**config.mk**
```make
export PLATFORM = asap7
export DESIGN_NAME = uart_tx_io_flat
export DESIGN_NICKNAME = d
export VERILOG_FILES = /design/src/rtl/uart_tx_io_if.sv /design/src/rtl/uart_tx_io.sv /design/src/flat_wrapper.sv
export SDC_FILE = /design/constraint.sdc
export NUM_CORES = 1
export LEC_CHECK = 0
export ABC_CLOCK_PERIOD_IN_PS = 620
export BUFFER_PORTS_ARGS = -buffer_cell BUFx3_ASAP7_75t_R
export CORE_MARGIN = 1
export CORE_UTILIZATION = 60
export CORNER = TC
export DETAILED_ROUTE_END_ITERATION = 12
export PLACE_DENSITY = 0.95
export REMOVE_ABC_BUFFERS = 1
export SLEW_MARGIN = 20
export SYNTH_ARGS = -nofsm -noshare
export SYNTH_HDL_FRONTEND = slang
export SYNTH_SLANG_ARGS = --single-unit
export TNS_END_PERCENT = 20
```
**constraint.sdc**
```tcl
# times in ps, capacitances in fF
create_clock -name clk -period 620 [get_ports clk]
set_clock_uncertainty 5 [all_clocks]
set_input_delay 124 -clock clk [delete_from_list [all_inputs] [get_ports clk]]
set_output_delay 124 -clock clk [all_outputs]
set_load 2 [all_outputs]
```
**src/rtl/uart_tx_io_if.sv**
```systemverilog
// Memory-mapped IO bus between the core's memory stage and the UART transmitter.
interface uart_tx_io_if;
    logic [31:0] IO_mem_addr;
    logic [31:0] IO_mem_wdata;
    logic        IO_mem_wr;
    logic [31:0] IO_mem_rdata;

    modport master (
        output IO_mem_addr,
        output IO_mem_wdata,
        output IO_mem_wr,
        input  IO_mem_rdata
    );

    modport slave (
        input  IO_mem_addr,
        input  IO_mem_wdata,
        input  IO_mem_wr,
        output IO_mem_rdata
    );
endinterface

```
**src/rtl/uart_tx_io.sv**
```systemverilog
// 8N1 UART transmitter behind a small write FIFO, with data/status and
// overflow-clear registers on the IO bus.
module uart_tx_io #(
    parameter int unsigned DIV   = 234,
    parameter int unsigned DEPTH = 16
) (
    input  logic         clk,
    input  logic         resetn,
    uart_tx_io_if.slave  io,
    output logic         tx
);
    localparam int unsigned   AW        = $clog2(DEPTH);
    localparam int unsigned   CW        = AW + 1;
    localparam logic [15:0]   BAUD_LAST = 16'(DIV - 1);
    localparam logic [CW-1:0] CNT_FULL  = CW'(DEPTH);
    localparam logic [CW-1:0] CNT_ZERO  = {CW{1'b0}};

    typedef enum logic [1:0] {
        IDLE  = 2'd0,
        START = 2'd1,
        DATA  = 2'd2,
        STOP  = 2'd3
    } state_t;

    state_t        state_q,  state_d;
    logic [15:0]   baud_q,   baud_d;
    logic [2:0]    bit_q,    bit_d;
    logic [7:0]    shift_q,  shift_d;
    logic          tx_q,     tx_d;
    logic [AW-1:0] wr_ptr_q, wr_ptr_d;
    logic [AW-1:0] rd_ptr_q, rd_ptr_d;
    logic [CW-1:0] count_q,  count_d;
    logic          ovf_q,    ovf_d;
    logic [7:0]    mem [DEPTH];

    logic sel_data_s;
    logic sel_ctrl_s;
    logic wr_data_s;
    logic full_s;
    logic busy_s;
    logic push_s;
    logic pop_s;
    logic baud_end_s;
    logic unused_s;

    assign sel_data_s = io.IO_mem_addr[3];
    assign sel_ctrl_s = io.IO_mem_addr[4] & ~io.IO_mem_addr[3];
    assign wr_data_s  = io.IO_mem_wr & sel_data_s;
    assign full_s     = (count_q == CNT_FULL);
    assign busy_s     = (state_q != IDLE) | (count_q != CNT_ZERO);
    // Acceptance is judged on the start-of-cycle count, so a same-cycle pop never rescues a write.
    assign push_s     = wr_data_s & ~full_s;
    assign baud_end_s = (baud_q == BAUD_LAST);
    assign unused_s   = ^{io.IO_mem_addr[31:5], io.IO_mem_addr[2:0], io.IO_mem_wdata[31:8]};
    assign tx         = tx_q;

    // Serial framing FSM: next state, baud/bit counters, shift register and line level.
    always_comb begin
        state_d = state_q;
        baud_d  = baud_q;
        bit_d   = bit_q;
        shift_d = shift_q;
        pop_s   = 1'b0;
        case (state_q)
            IDLE: begin
                baud_d = 16'd0;
                bit_d  = 3'd0;
                if (count_q != CNT_ZERO) begin
                    pop_s   = 1'b1;
                    shift_d = mem[rd_ptr_q];
                    state_d = START;
                end else begin
                    state_d = IDLE;
                end
            end
            START: begin
                if (baud_end_s) begin
                    baud_d  = 16'd0;
                    bit_d   = 3'd0;
                    state_d = DATA;
                end else begin
                    baud_d = baud_q + 16'd1;
                end
            end
            DATA: begin
                if (baud_end_s) begin
                    baud_d  = 16'd0;
                    shift_d = {1'b0, shift_q[7:1]};
                    if (bit_q == 3'd7) begin
                        bit_d   = 3'd0;
                        state_d = STOP;
                    end else begin
                        bit_d = bit_q + 3'd1;
                    end
                end else begin
                    baud_d = baud_q + 16'd1;
                end
            end
            STOP: begin
                if (baud_end_s) begin
                    baud_d = 16'd0;
                    if (count_q != CNT_ZERO) begin
                        pop_s   = 1'b1;
                        shift_d = mem[rd_ptr_q];
                        state_d = START;
                    end else begin
                        state_d = IDLE;
                    end
                end else begin
                    baud_d = baud_q + 16'd1;
                end
            end
            default: begin
                baud_d  = 16'd0;
                bit_d   = 3'd0;
                state_d = IDLE;
            end
        endcase

        case (state_d)
            START:   tx_d = 1'b0;
            DATA:    tx_d = shift_d[0];
            default: tx_d = 1'b1;
        endcase
    end

    // FIFO bookkeeping and sticky overflow flag.
    always_comb begin
        if (push_s) begin
            wr_ptr_d = wr_ptr_q + AW'(1);
        end else begin
            wr_ptr_d = wr_ptr_q;
        end
        if (pop_s) begin
            rd_ptr_d = rd_ptr_q + AW'(1);
        end else begin
            rd_ptr_d = rd_ptr_q;
        end
        case ({push_s, pop_s})
            2'b10:   count_d = count_q + CW'(1);
            2'b01:   count_d = count_q - CW'(1);
            default: count_d = count_q;
        endcase
        if (wr_data_s && full_s) begin
            ovf_d = 1'b1;
        end else if (io.IO_mem_wr && sel_ctrl_s) begin
            ovf_d = 1'b0;
        end else begin
            ovf_d = ovf_q;
        end
    end

    // Status read mux.
    always_comb begin
        if (sel_data_s) begin
            io.IO_mem_rdata = {23'd0, 6'(count_q), ovf_q, busy_s, full_s};
        end else begin
            io.IO_mem_rdata = 32'd0;
        end
    end

    // Control and datapath state registers.
    always_ff @(posedge clk or negedge resetn) begin
        if (!resetn) begin
            state_q  <= IDLE;
            baud_q   <= 16'd0;
            bit_q    <= 3'd0;
            shift_q  <= 8'd0;
            tx_q     <= 1'b1;
            wr_ptr_q <= {AW{1'b0}};
            rd_ptr_q <= {AW{1'b0}};
            count_q  <= CNT_ZERO;
            ovf_q    <= 1'b0;
        end else begin
            state_q  <= state_d;
            baud_q   <= baud_d;
            bit_q    <= bit_d;
            shift_q  <= shift_d;
            tx_q     <= tx_d;
            wr_ptr_q <= wr_ptr_d;
            rd_ptr_q <= rd_ptr_d;
            count_q  <= count_d;
            ovf_q    <= ovf_d;
        end
    end

    // FIFO storage carries no reset; the pointers alone define its contents.
    always_ff @(posedge clk) begin
        if (push_s) begin
            mem[wr_ptr_q] <= io.IO_mem_wdata[7:0];
        end
    end
endmodule

```
**src/flat_wrapper.sv**
```systemverilog
// flat-port wrapper written by rule: the top's interface ports become plain ports
module uart_tx_io_flat 
#(
    parameter int unsigned DIV   = 234,
    parameter int unsigned DEPTH = 16
)
  (clk, resetn, tx, io_IO_mem_addr, io_IO_mem_wdata, io_IO_mem_wr, io_IO_mem_rdata);
  uart_tx_io_if io_i ();
  input  logic clk;
  input  logic resetn;
  output logic tx;
  input wire logic [$bits(io_i.IO_mem_addr)-1:0] io_IO_mem_addr;
  input wire logic [$bits(io_i.IO_mem_wdata)-1:0] io_IO_mem_wdata;
  input wire logic [$bits(io_i.IO_mem_wr)-1:0] io_IO_mem_wr;
  output wire logic [$bits(io_i.IO_mem_rdata)-1:0] io_IO_mem_rdata;
  assign io_i.IO_mem_addr = io_IO_mem_addr;
  assign io_i.IO_mem_wdata = io_IO_mem_wdata;
  assign io_i.IO_mem_wr = io_IO_mem_wr;
  assign io_IO_mem_rdata = io_i.IO_mem_rdata;
  uart_tx_io #(.DIV(DIV), .DEPTH(DEPTH)) u_core (.clk(clk), .resetn(resetn), .io(io_i), .tx(tx));
endmodule
```
==> reports/metrics.csv, run 1 <==
stage,metric,value,unit
worst_setup_path,crit_buf_inv,2,
route,ant_nets,0,
timing,period_share,78.91,%
clocking,h-tree-depth,4,
worst_setup_path,crit_cells,12,
clocking,cts.sinks,172,
timing,slew_headroom,20.86,%
floorplanning,core,205.5,sq um
clocking,cts_setup_buffers,0,
pwr,power,1.364,mW
pwr,ir_drop,3.178,mV
cells_and_area,layout-drive-gt1-share,19.82,%
pwr,p_per_area,10200,mW/mm^2
route,m3_length,1212,um
job,drv_cap,0,
worst_setup_path,setup.worst_path.start,u_core.baud_q[12],
timing,rsz0062_at_grt,no,
route,routed_via_density,7.390,
yosys,ys.flop_type,DFFHQNx1,
worst_setup_path,path_cells,NAND2x1 > OR5x1 > OR4x1 > AO221x1 > INVx1 > FAx1 > INVx1 > FAx1 > AND2x2 > OA211x2 > AO21x1 > XNOR2x2,
timing,max_freq,2044,MHz
floorplanning,die_area,268.9,sq um
route,drt-total-wl,2256,um
cells_and_area,final_area,133.7,sq um
yosys,yosysSeqAreaShare,43.41,%
yosys,synth_seq_cells,172,
worst_setup_path,rr_worst_depth,12,
place,gp_congestion,0.5918,
clocking,cts_tree,built,
yosys,synth-async-reset-ratio,25.58,%
route,via_count,8166,
place,dp_hpwl,1435,um
cells_and_area,fin_nets,1056,
clocking,clk_latency,90,ps
yosys,ys_types,38,
timing,finalHoldViolations,0,
clocking,cts_hold_buf,0,
run_status,status,"complete, no violations",
place,port_buffers,21,
worst_setup_path,setup.worst_path.start_class,flip-flop,
floorplanning,io_pins,100,
clocking,cts.path.max_buffers,2,
route,wl_m2,754,um
clocking,cts_resized,0,
floorplanning,rows,53,
cells_and_area,n_antenna_cell,0,
clocking,cts-root-buf,BUFx4,
worst_setup_path,cp-end-kind,flip-flop,
global_routing,grt_pass1_vias,7504,
clocking,cts.clk_slew.worst_paths,18,ps
cells_and_area,n_fill_cell,930,
worst_setup_path,cp_max_fo,6,
place,placed_area,126.0,sq um
floorplanning,die_h,16.40,um
global_routing,grt_max_degree,95,
route,m4_wirelength,246,um
worst_setup_path,cp_slowest_stage_delay,82,ps
cells_and_area,area_growth,7.489,%
floorplanning,dieWidth,16.40,um
worst_setup_path,crit_type,flip-flop to flip-flop,
worst_setup_path,critPathSlowestCell,DFFASRHQNx1,
worst_setup_path,worstPathArrival,551,ps
cells_and_area,fin_util,65.06,%
yosys,yosys_warnings,1,
yosys,syn_area,124.4,sq um
timing,tightest_slew,253.3,ps
timing,finalSetupViolations,0,
global_routing,grt_overflow,0,
route,avgRoutedWirePerCell,2.042,um
route,drcViolationCount,0,
worst_setup_path,critPathTopFamily,simple AND/OR/NAND/NOR gates,
timing,min_period,489.3,ps
global_routing,gr-usage-all-layers,10.49,%
min_path,min_path_type,input pin to asynchronous set/reset pin,
route,first_iter_violations,256,
timing,drv_slew,0,
pwr,leakagePower,106.0,nW
clocking,cts_made_buffers,17,
floorplanning,initial_core_util,60.53,%
global_routing,grt_pass1_wl,3621,um
route,dr.pass1.iters,4,
worst_setup_path,r2r_start,u_core.baud_q[12],
yosys,syn_avg_cell_area,0.1285,sq um
yosys,synth_cells,968,
worst_setup_path,required,681,ps
==> kinds of logic (layout without fill, tap and decap cells) <==
| kind of cell | after synthesis | count (layout) | share of synthesized area [%] |
|---|---|---|---|
| and+or+nand+nor | 346 | 346 | 24.84 |
| AOI/OAI and AO/OA | 261 | 261 | 21.25 |
| DFF | 172 | 172 | 43.41 |
| buffers and inverters | 169 | 134 | 8.051 |
| xor gates and xnor gates | 15 | 15 | 1.945 |
| adders and majority gates | 3 | 3 | 0.4336 |
| other | 2 | 68 | 0.07032 |
==> through the flow <==
stage / hold slack (ps) / setup slack [ps] / cells / TNS [ps]
after floorplan: 60.77 / -122.9 / 944 / -559.5
after global placement: 62.22 / 112.0 / 1074 / 0
after detailed placement: 62.23 / 107.9 / 1074 / 0
after CTS: 52.28 / 133.7 / 1105 / 0
after global routing: 47.73 / 115.4 / 1105 / 0
final: 47.73 / 130.7 / 1105 / 0
==> Yosys cell counts, drive strengths merged, types with 2 or more instances <==
| cell type | count | share of area (%) |
|---|---|---|
| AND2 | 59 | 4.2 |
| AND3 | 36 | 2.5 |
| AND4 | 8 | 0.66 |
| AND5 | 5 | 0.47 |
| AO21 | 168 | 12 |
| AO211 | 2 | 0.38 |
| AO22 | 3 | 0.32 |
| AO221 | 12 | 1.4 |
| AO222 | 3 | 0.42 |
| AOI21 | 7 | 0.66 |
| BUF | 90 | 5.3 |
| DFFASRHQN | 44 | 13 |
| DFFHQN | 128 | 30 |
| FA | 2 | 0.33 |
| INV | 79 | 2.8 |
| NAND2 | 55 | 3.9 |
| NOR2 | 139 | 9.8 |
| OA21 | 10 | 0.82 |
| OA211 | 43 | 4.0 |
| OA22 | 3 | 0.35 |
| OAI21 | 5 | 0.47 |
| OR2 | 7 | 0.49 |
| OR3 | 22 | 1.5 |
| OR4 | 11 | 0.90 |
| OR5 | 3 | 0.28 |
| XNOR2 | 12 | 1.6 |
| XOR2 | 3 | 0.39 |
==> metal layers <==
layer | GRT usage, % | part of all wire, % | up-vias
M1 | - | - | 3182
M5 | 2.099 | 1.9 | 0
M7 | 0 | 0 | -
M4 | 2.850 | 11 | 60
M3 | 23.20 | 54 | 522
M6 | 0 | 0 | 0
M2 | 22.64 | 33 | 4402
==> cell type report <==
class / count / area (sq um) / share of cell area [%]
repair buffers: 24 / 2.158 / 1.614
well taps: 106 / 3.091 / 2.311
multi-input cells: 625 / 60.30 / 45.09
clock inverters: 12 / 3.499 / 2.617
tie cells: 68 / 2.974 / 2.224
clock buffers: 19 / 4.243 / 3.173
flip-flops and latches: 172 / 54.00 / 40.38
inverters: 79 / 3.455 / 2.584
==> report_power, final <==
part	switching (mW)	leakage [nW]	total, mW	internal (mW)
Sequential	0.111	36.6	0.665	0.554
Combinational	0.158	60.9	0.388	0.230
Clock	0.150	8.53	0.311	0.161
==> sequential cells by signal (all words and copies together) (netlist names) <==
name	flops
u_core.ovf_q	1
u_core.state_q	2
u_core.count_q	5
u_core.shift_q	8
u_core.wr_ptr_q	4
u_core.tx	1
u_core.bit_q	3
u_core.mem	128
u_core.rd_ptr_q	4
u_core.baud_q	16
==> cell usage in the layout, fill, tap and decap left out, drive strengths merged, types with 3 or more instances in the layout <==
| cell type | synthesis | final |
|---|---|---|
| DFFHQN | 128 | 128 |
| AO22 | 3 | 3 |
| XNOR2 | 12 | 12 |
| BUF | 90 | 43 |
| XOR2 | 3 | 3 |
| CKINVDC | 0 | 10 |
| AO221 | 12 | 12 |
| OA22 | 3 | 3 |
| TIELO | 1 | 24 |
| INV | 79 | 81 |
| OR4 | 11 | 11 |
| DFFASRHQN | 44 | 44 |
| AND2 | 59 | 59 |
| AOI21 | 7 | 7 |
| OAI21 | 5 | 5 |
| AO21 | 168 | 168 |
| NOR2 | 139 | 139 |
| AND5 | 5 | 5 |
| OA21 | 10 | 10 |
| OR2 | 7 | 7 |
| NAND2 | 55 | 55 |
| TIEHI | 1 | 44 |
| AND4 | 8 | 8 |
| AND3 | 36 | 36 |
| OR5 | 3 | 3 |
| OA211 | 43 | 43 |
| OR3 | 22 | 22 |
| AO222 | 3 | 3 |
==> path summary, 6_finish.rpt <==
path / end / slack [ps]
setup / recovery: u_core.count_q[3] / 131
hold / removal: u_core.baud_q[9] / 48
setup reg to reg: u_core.count_q[3] / 131
hold reg to reg: u_core.mem[15][0] / 63
max in group asynchronous: u_core.tx / 484
min in group clk: u_core.ovf_q / 61
No activity file was read; power rests on OpenSTA's default activity.
==> run 2: changes to the inputs <==
--- a/config.mk
+++ b/config.mk
@@ -5,13 +5,14 @@
 export SDC_FILE = /design/constraint.sdc
 export NUM_CORES = 1
 export LEC_CHECK = 0
-export ABC_CLOCK_PERIOD_IN_PS = 620
+export ABC_AREA = 1
+export ABC_CLOCK_PERIOD_IN_PS = 490
 export BUFFER_PORTS_ARGS = -buffer_cell BUFx3_ASAP7_75t_R
 export CORE_MARGIN = 1
 export CORE_UTILIZATION = 60
 export CORNER = TC
 export DETAILED_ROUTE_END_ITERATION = 12
-export PLACE_DENSITY = 0.95
+export PLACE_DENSITY = 0.94
 export REMOVE_ABC_BUFFERS = 1
 export SLEW_MARGIN = 20
 export SYNTH_ARGS = -nofsm -noshare
==> constraint.sdc (replaced) <==
# times in ps, capacitances in fF
create_clock -name clk -period 490 [get_ports clk]
set_clock_uncertainty 5 [all_clocks]
set_input_delay 98 -clock clk [delete_from_list [all_inputs] [get_ports clk]]
set_output_delay 98 -clock clk [all_outputs]
set_load 2 [all_outputs]
==> reports/metrics.csv, run 2 <==
stage,metric,value,unit,change
cells_and_area,layout-drive-gt1-share,23.08,%,+3.3 points
worst_setup_path,r2r_start,u_core.baud_q[1],,
floorplanning,rows,55,,+3.8%
place,port_buffers,21,,unchanged
pwr,ir_drop,5.402,mV,+70%
timing,drv_slew,0,,unchanged
cells_and_area,top_register,u_core.mem,,
global_routing,grt_use_m4,2.777,%,-0.073 points
pwr,combPwrFrac,41.8,%,+13 points
global_routing,gr-usage-all-layers,10.46,%,-0.035 points
place,dp_hpwl,1590,um,+11%
worst_setup_path,setup.worst_path.start_class,flip-flop,,
yosys,synth-async-reset-ratio,25.58,%,unchanged
clocking,cts_setup_buffers,0,,unchanged
yosys,yosys_warnings,1,,unchanged
cells_and_area,reg_top3,"u_core.mem x128, u_core.baud_q x16, u_core.shift_q x8",,
clocking,cts_hold_buf,0,,unchanged
worst_setup_path,crit_type,flip-flop to flip-flop,,
place,dp_slack,29.79,ps,-78.09 ps
timing,period_share,95.70,%,+17 points
global_routing,grt_overflow,0,,unchanged
floorplanning,initial_core_util,60.73,%,+0.21 points
timing,max_freq,2132,MHz,+4.3%
clocking,h-tree-depth,4,,unchanged
global_routing,top_usage_layer,M2,,
cells_and_area,final_cell_mix,"NAND2x1, DFFHQNx1, OA21x2",,
floorplanning,io_pins,100,,unchanged
yosys,ys.flop_type,DFFHQNx1,,
route,dr.pass1.iters,4,,unchanged
timing,finalHoldViolations,0,,unchanged
worst_setup_path,cp-end-kind,flip-flop,,
yosys,netlist_top_cells_count,"NAND2x1, DFFHQNx1, OA21x2",,
yosys,syn_area,134.4,sq um,+8.0%
timing,slew_headroom,51.67,%,+31 points
place,placed_area,136.0,sq um,+7.9%
pwr,netSwitchingPower,800.4,uW,+91%
yosys,yosysSeqAreaShare,40.18,%,-3.2 points
clocking,cts_resized,0,,unchanged
global_routing,grt_util_m2,25.82,%,+3.2 points
worst_setup_path,r2r-end,u_core.count_q[3],,
timing,hold_ws,23.53,ps,-24.19 ps
min_path,min_path_type,input pin to asynchronous set/reset pin,,
cells_and_area,multi_input_area,68.42,sq um,+13%
floorplanning,core,221.3,sq um,+7.7%
yosys,synth_largest_area_cell,DFFHQNx1,,
timing,finalSetupViolations,0,,unchanged
pwr,p_sw_share,36.92,%,+6.2 points
floorplanning,die_h,16.97,um,+3.5%
timing,layout_setup_ws,21.05,ps,-109.7 ps
worst_setup_path,required,551,ps,-130 ps
route,ant_nets,0,,unchanged
timing,tightest_slew,154.7,ps,-98.58 ps
cells_and_area,area_growth,7.409,%,about the same
pwr,p_per_area,15020,mW/mm^2,+47%
cells_and_area,fin_nets,1139,,+7.9%
worst_setup_path,cp_max_fo,8,,+2
cells_and_area,largest_reg_flops,128,,unchanged
clocking,cts-root-buf,BUFx4,,
worst_setup_path,rr_worst_depth,16,,+4
clocking,cts.sinks,172,,unchanged
timing,min_period,469.0,ps,-20.32 ps
route,avgRoutedWirePerCell,2.016,um,-1.3%
cells_and_area,seq_area,54.00,sq um,unchanged
clocking,clk_latency,90,ps,about the same
route,routed_via_density,7.395,,about the same
timing,rsz0062_at_grt,no,,
place,gp_congestion,0.5433,,-8.2%
job,drv_cap,0,,unchanged
floorplanning,dieWidth,16.97,um,+3.5%
cells_and_area,fin_util,65.23,%,+0.17 points
place,dp.cells,1158,,+7.8%
global_routing,grt_pass1_wl,3906,um,+7.9%
yosys,synth_top_area_share,27.77,%,-2.2 points
yosys,synth_cells,1034,,+6.8%
cells_and_area,n_fill_cell,972,,+4.5%
floorplanning,die_area,287.9,sq um,+7.0%
global_routing,grt_pass1_vias,7986,,+6.4%
pwr,seq_power_share,39.6,%,-9.1 points
route,first_iter_violations,253,,-1.2%
cells_and_area,final_area,144.4,sq um,+8.0%
yosys,ys_types,40,,+5.3%
global_routing,grt_max_degree,50,,-47%
worst_setup_path,r2r_setup_slack,21,ps,-110 ps
pwr,leakagePower,116.1,nW,+9.5%
cells_and_area,layout_commonest_cell,NAND2x1,,
cells_and_area,final-instance-count-excl-fill,1193,,+8.0%
pwr,p_int,1.367,mW,+45%
clocking,cts.path.max_buffers,2,,unchanged
route,via_count,8822,,+8.0%
global_routing,grtUsagem3,20.73,%,-2.5 points
clocking,cts_tree,built,,
route,drcViolationCount,0,,unchanged
yosys,syn_avg_cell_area,0.1300,sq um,+1.1%
run_status,status,"complete, no violations",,
cells_and_area,n_antenna_cell,0,,unchanged
yosys,netlist_top_cells_area,"DFFHQNx1, DFFASRHQNx1, NAND2x1",,
yosys,yosysMostFrequentCell,NAND2x1,,
route,drt-total-wl,2405,um,+6.6%
clocking,cts_made_buffers,17,,unchanged
pwr,clkPwrFrac,18.5,%,-4.3 points
yosys,synth_seq_cells,172,,unchanged
worst_setup_path,worstPathArrival,530,ps,-20 ps
clocking,cts.clk_slew.worst_paths,18,ps,about the same
==> run 2: cell types whose count changed after synthesis, moves of 43 or more <==
cell / before / now
OA21x2: 10 / 114
AND2x2: 58 / 15
AO21x1: 168 / 87
NOR2x1: 139 / 72
AOI21x1: 7 / 54
NAND2x1: 55 / 159
OA211x2: 43 / 0
==> run 2: power groups by stage <==
stage	Sequential, mW	Combinational (mW)	Clock (mW)
final	0.859	0.907	0.402
after global routing	0.870	0.948	0.413
after CTS	0.861	0.901	0.402
after detailed placement	0.875	0.894	0
after global placement	0.872	0.882	0
after floorplan	0.886	0.767	0
==> run 2: layer usage <==
metal | wire [um] | vias up | share of wire (%)
M7 | 0 | - | 0
M5 | 36 | 2 | 1.5
M6 | 2 | 0 | 0.083
M4 | 304 | 44 | 13
M2 | 875 | 4826 | 36
M3 | 1187 | 584 | 49
M1 | - | 3366 | -
==> run 2: metrics by stage <==
| stage | power [mW] | setup TNS [ps] |
|---|---|---|
| after global placement | 1.753 | 0 |
| after global routing | 2.231 | 0 |
| after CTS | 2.163 | 0 |
| final | 2.168 | 0 |
| after detailed placement | 1.769 | 0 |
| after floorplan | 1.653 | -382.1 |
==> run 2: cell type report <==
| cell class | instances | area share [%] |
|---|---|---|
| inverter | 97 | 2.989 |
| clock inverter | 13 | 2.686 |
| tap | 110 | 2.222 |
| tie | 68 | 2.060 |
| sequential | 172 | 37.41 |
| multi-input combinational | 678 | 47.39 |
| clock buffer | 19 | 2.939 |
| timing repair buffer | 36 | 2.303 |
==> run 2: how the worst max path moves through the flow <==
stage,to,from,slack (ps)
after floorplan,u_core.tx,u_core.rd_ptr_q[0],-65
after global placement,u_core.count_q[3],u_core.baud_q[2],33
after detailed placement,u_core.count_q[3],u_core.baud_q[9],30
after CTS,u_core.count_q[3],u_core.baud_q[2],19
after global routing,u_core.count_q[3],u_core.baud_q[8],1
final,u_core.count_q[3],u_core.baud_q[1],21
==> run 2: critical path, stage by stage (launching register included) <==
cell	delay, ps
DFFASRHQNx1	82
INVx1	21
NOR2x1	18
NAND2x1	18
NOR2x1	17
NAND3x1	25
AOI21x1	22
NAND2x2	31
INVx1	31
FAx1	44
INVx1	23
FAx1	28
XOR2x2	32
INVx1	11
NOR2x1	13
NOR2x1	16
NAND2x1	11
==> run 2: cell families (layout without fill, tap and decap cells) <==
logic type      Yosys count  in the layout  synth area share [%]
buf+inv                 182            165                 8.851
fa+ha+maj                 2              2                0.3037
simple gates            346            346                 24.23
compound gates          323            323                 25.53
xor+xnor                  7              7                0.8352
other cells               2             68               0.06508
flops                   172            172                 40.18
==> run 3: changes to the inputs <==
--- a/config.mk
+++ b/config.mk
@@ -9,10 +9,10 @@
 export ABC_CLOCK_PERIOD_IN_PS = 490
 export BUFFER_PORTS_ARGS = -buffer_cell BUFx3_ASAP7_75t_R
 export CORE_MARGIN = 1
-export CORE_UTILIZATION = 60
+export CORE_UTILIZATION = 30
 export CORNER = TC
 export DETAILED_ROUTE_END_ITERATION = 12
-export PLACE_DENSITY = 0.94
+export PLACE_DENSITY = 0.6
 export REMOVE_ABC_BUFFERS = 1
 export SLEW_MARGIN = 20
 export SYNTH_ARGS = -nofsm -noshare
==> reports/metrics.csv, run 3 (synthesized netlist as in run 2, its figures left out) <==
stage,metric,value,unit,change
place,dp.cells,1209,,+4.4%
timing,hold_ws,23.12,ps,-0.4106 ps
route,via_count,8635,,-2.1%
worst_setup_path,setup.worst_path.start_class,flip-flop,,
job,drv_cap,0,,unchanged
global_routing,grt_pass1_wl,4125,um,+5.6%
global_routing,grt_max_degree,45,,-10%
timing,layout_setup_ws,39.93,ps,+18.88 ps
place,dp_hpwl,1732,um,+8.9%
clocking,cts.sinks,172,,unchanged
cells_and_area,n_fill_cell,2070,,+110%
timing,rsz0062_at_grt,no,,
timing,drv_slew,0,,unchanged
global_routing,grt_overflow,0,,unchanged
cells_and_area,top_register,u_core.mem,,
timing,period_share,91.85,%,-3.9 points
place,placed_area,137.7,sq um,+1.3%
worst_setup_path,cp-end-kind,primary output,,
cells_and_area,area_growth,7.105,%,
floorplanning,die_area,536.7,sq um,+86%
cells_and_area,layout_commonest_cell,NAND2x1,,
floorplanning,rows,78,,+42%
clocking,cts_tree,built,,
timing,fin_setup_tns,0,ps,unchanged
worst_setup_path,worstPathArrival,347,ps,-183 ps
worst_setup_path,r2r_start,u_core.baud_q[2],,
route,routed_via_density,6.958,,-5.9%
worst_setup_path,required,387,ps,-164 ps
worst_setup_path,critPathTopFamily,simple AND/OR/NAND/NOR gates,,
clocking,cts_setup_buffers,0,,unchanged
timing,finalSetupViolations,0,,unchanged
cells_and_area,final_area,144.0,sq um,-0.28%
worst_setup_path,path_cells,AND2x2 > INVx1 > BUFx3 > NOR2x1 > NOR2x1 > BUFx3,,
worst_setup_path,r2r-end,u_core.count_q[3],,
pwr,p_per_area,14970,mW/mm^2,-0.33%
cells_and_area,final-instance-count-excl-fill,1241,,+4.0%
clocking,h-tree-depth,4,,unchanged
floorplanning,initial_core_util,30.23,%,-31 points
worst_setup_path,critPathSlowestCell,DFFASRHQNx1,,
clocking,cts-root-buf,BUFx4,,
clocking,cts_resized,0,,unchanged
global_routing,grt_pass1_vias,7827,,-2.0%
floorplanning,dieWidth,23.17,um,+37%
worst_setup_path,crit_buf_inv,3,,-1
cells_and_area,fin_nets,1141,,+0.18%
route,avgRoutedWirePerCell,2.117,um,+5.0%
worst_setup_path,cp_slowest_stage_delay,89,ps,+7 ps
worst_setup_path,r2r_setup_slack,51,ps,+30 ps
timing,finalHoldViolations,0,,unchanged
worst_setup_path,worstSetupEndpoint,io_IO_mem_rdata[1],,
pwr,leakagePower,115.6,nW,-0.44%
run_status,status,"complete, no violations",,
worst_setup_path,setup.worst_path.start,u_core.state_q[1],,
clocking,clk_latency,93,ps,+4 ps
timing,tightest_slew,159.8,ps,+5.153 ps
worst_setup_path,crit_type,flip-flop to primary output,,
place,port_buffers,21,,unchanged
place,gp_congestion,0.5459,,+0.48%
cells_and_area,fin_util,32.38,%,-33 points
timing,max_freq,2222,MHz,+4.2%
place,dp_slack,53.86,ps,+24.07 ps
pwr,power,2.155,mW,-0.61%
route,first_iter_violations,133,,-47%
worst_setup_path,cp_max_fo,11,,+3
clocking,cts.clk_slew.worst_paths,18,ps,about the same
route,drt-total-wl,2627,um,+9.2%
clocking,cts_made_buffers,17,,unchanged
global_routing,gr-usage-all-layers,6.038,%,-4.4 points
cells_and_area,final_cell_mix,"NAND2x1, DFFHQNx1, OA21x2",,
floorplanning,core,444.7,sq um,+100%
route,drcViolationCount,0,,unchanged
cells_and_area,reg_top3,"u_core.mem x128, u_core.baud_q x16, u_core.shift_q x8",,
clocking,cts_hold_buf,0,,unchanged
route,ant_nets,0,,unchanged
timing,min_period,450.1,ps,-18.88 ps
pwr,ir_drop,3.516,mV,-35%
clocking,cts.path.max_buffers,2,,unchanged
floorplanning,io_pins,100,,unchanged
worst_setup_path,crit_cells,6,,-10
timing,slew_headroom,50.06,%,-1.6 points
worst_setup_path,rr_worst_depth,16,,unchanged
route,dr.pass1.iters,4,,unchanged
cells_and_area,layout-drive-gt1-share,23.23,%,+0.14 points
cells_and_area,largest_reg_flops,128,,unchanged
floorplanning,die_h,23.17,um,+37%
min_path,min_path_type,input pin to asynchronous set/reset pin,,
cells_and_area,n_antenna_cell,0,,unchanged
[run 3: layout make-up]
class | count | area, sq um | area share, %
multi-input cells | 678 | 68.42 | 47.53
flip-flops and latches | 172 | 54.00 | 37.51
clock buffers | 22 | 4.549 | 3.160
well taps | 156 | 4.549 | 3.160
inverters | 97 | 4.316 | 2.998
repair buffers | 38 | 3.441 | 2.390
tie cells | 68 | 2.974 | 2.066
clock inverters | 10 | 1.706 | 1.185
[run 3: worst register-to-register path: cells and delay by family (launching register included)]
kind	cells	stage delay, ps
AO/OA/AOI/OAI	1	22
flip-flops	1	77
buffers and inverters	4	76
AND/OR/NAND/NOR	8	137
adder cells (fa/ha/maj)	2	68
XOR/XNOR	1	31
[run 3: power by group]
group / switching, mW / internal (mW)
Combinational: 0.476 / 0.437
Sequential: 0.131 / 0.727
Clock: 0.178 / 0.207
[run 3: worst min path at each step]
stage | to | startpoint
floorplan | u_core.wr_ptr_q[2] | u_core.wr_ptr_q[2]
global placement | u_core.mem[13][0] | u_core.mem[13][0]
detailed placement | u_core.mem[13][0] | u_core.mem[13][0]
CTS | u_core.baud_q[3] | resetn
global route | u_core.baud_q[3] | resetn
finish | u_core.baud_q[3] | resetn
[run 3: layer usage]
layer | share of wire, % | wire length, um | global-route usage (%) | up-vias
M7 | 0 | 0 | 0 | -
M6 | 0 | 0 | 0 | 0
M5 | 1.3 | 34 | 1.080 | 0
M4 | 8.4 | 220 | 1.721 | 45
M3 | 45 | 1185 | 11.07 | 368
M2 | 45 | 1187 | 15.70 | 4852
M1 | - | - | - | 3370
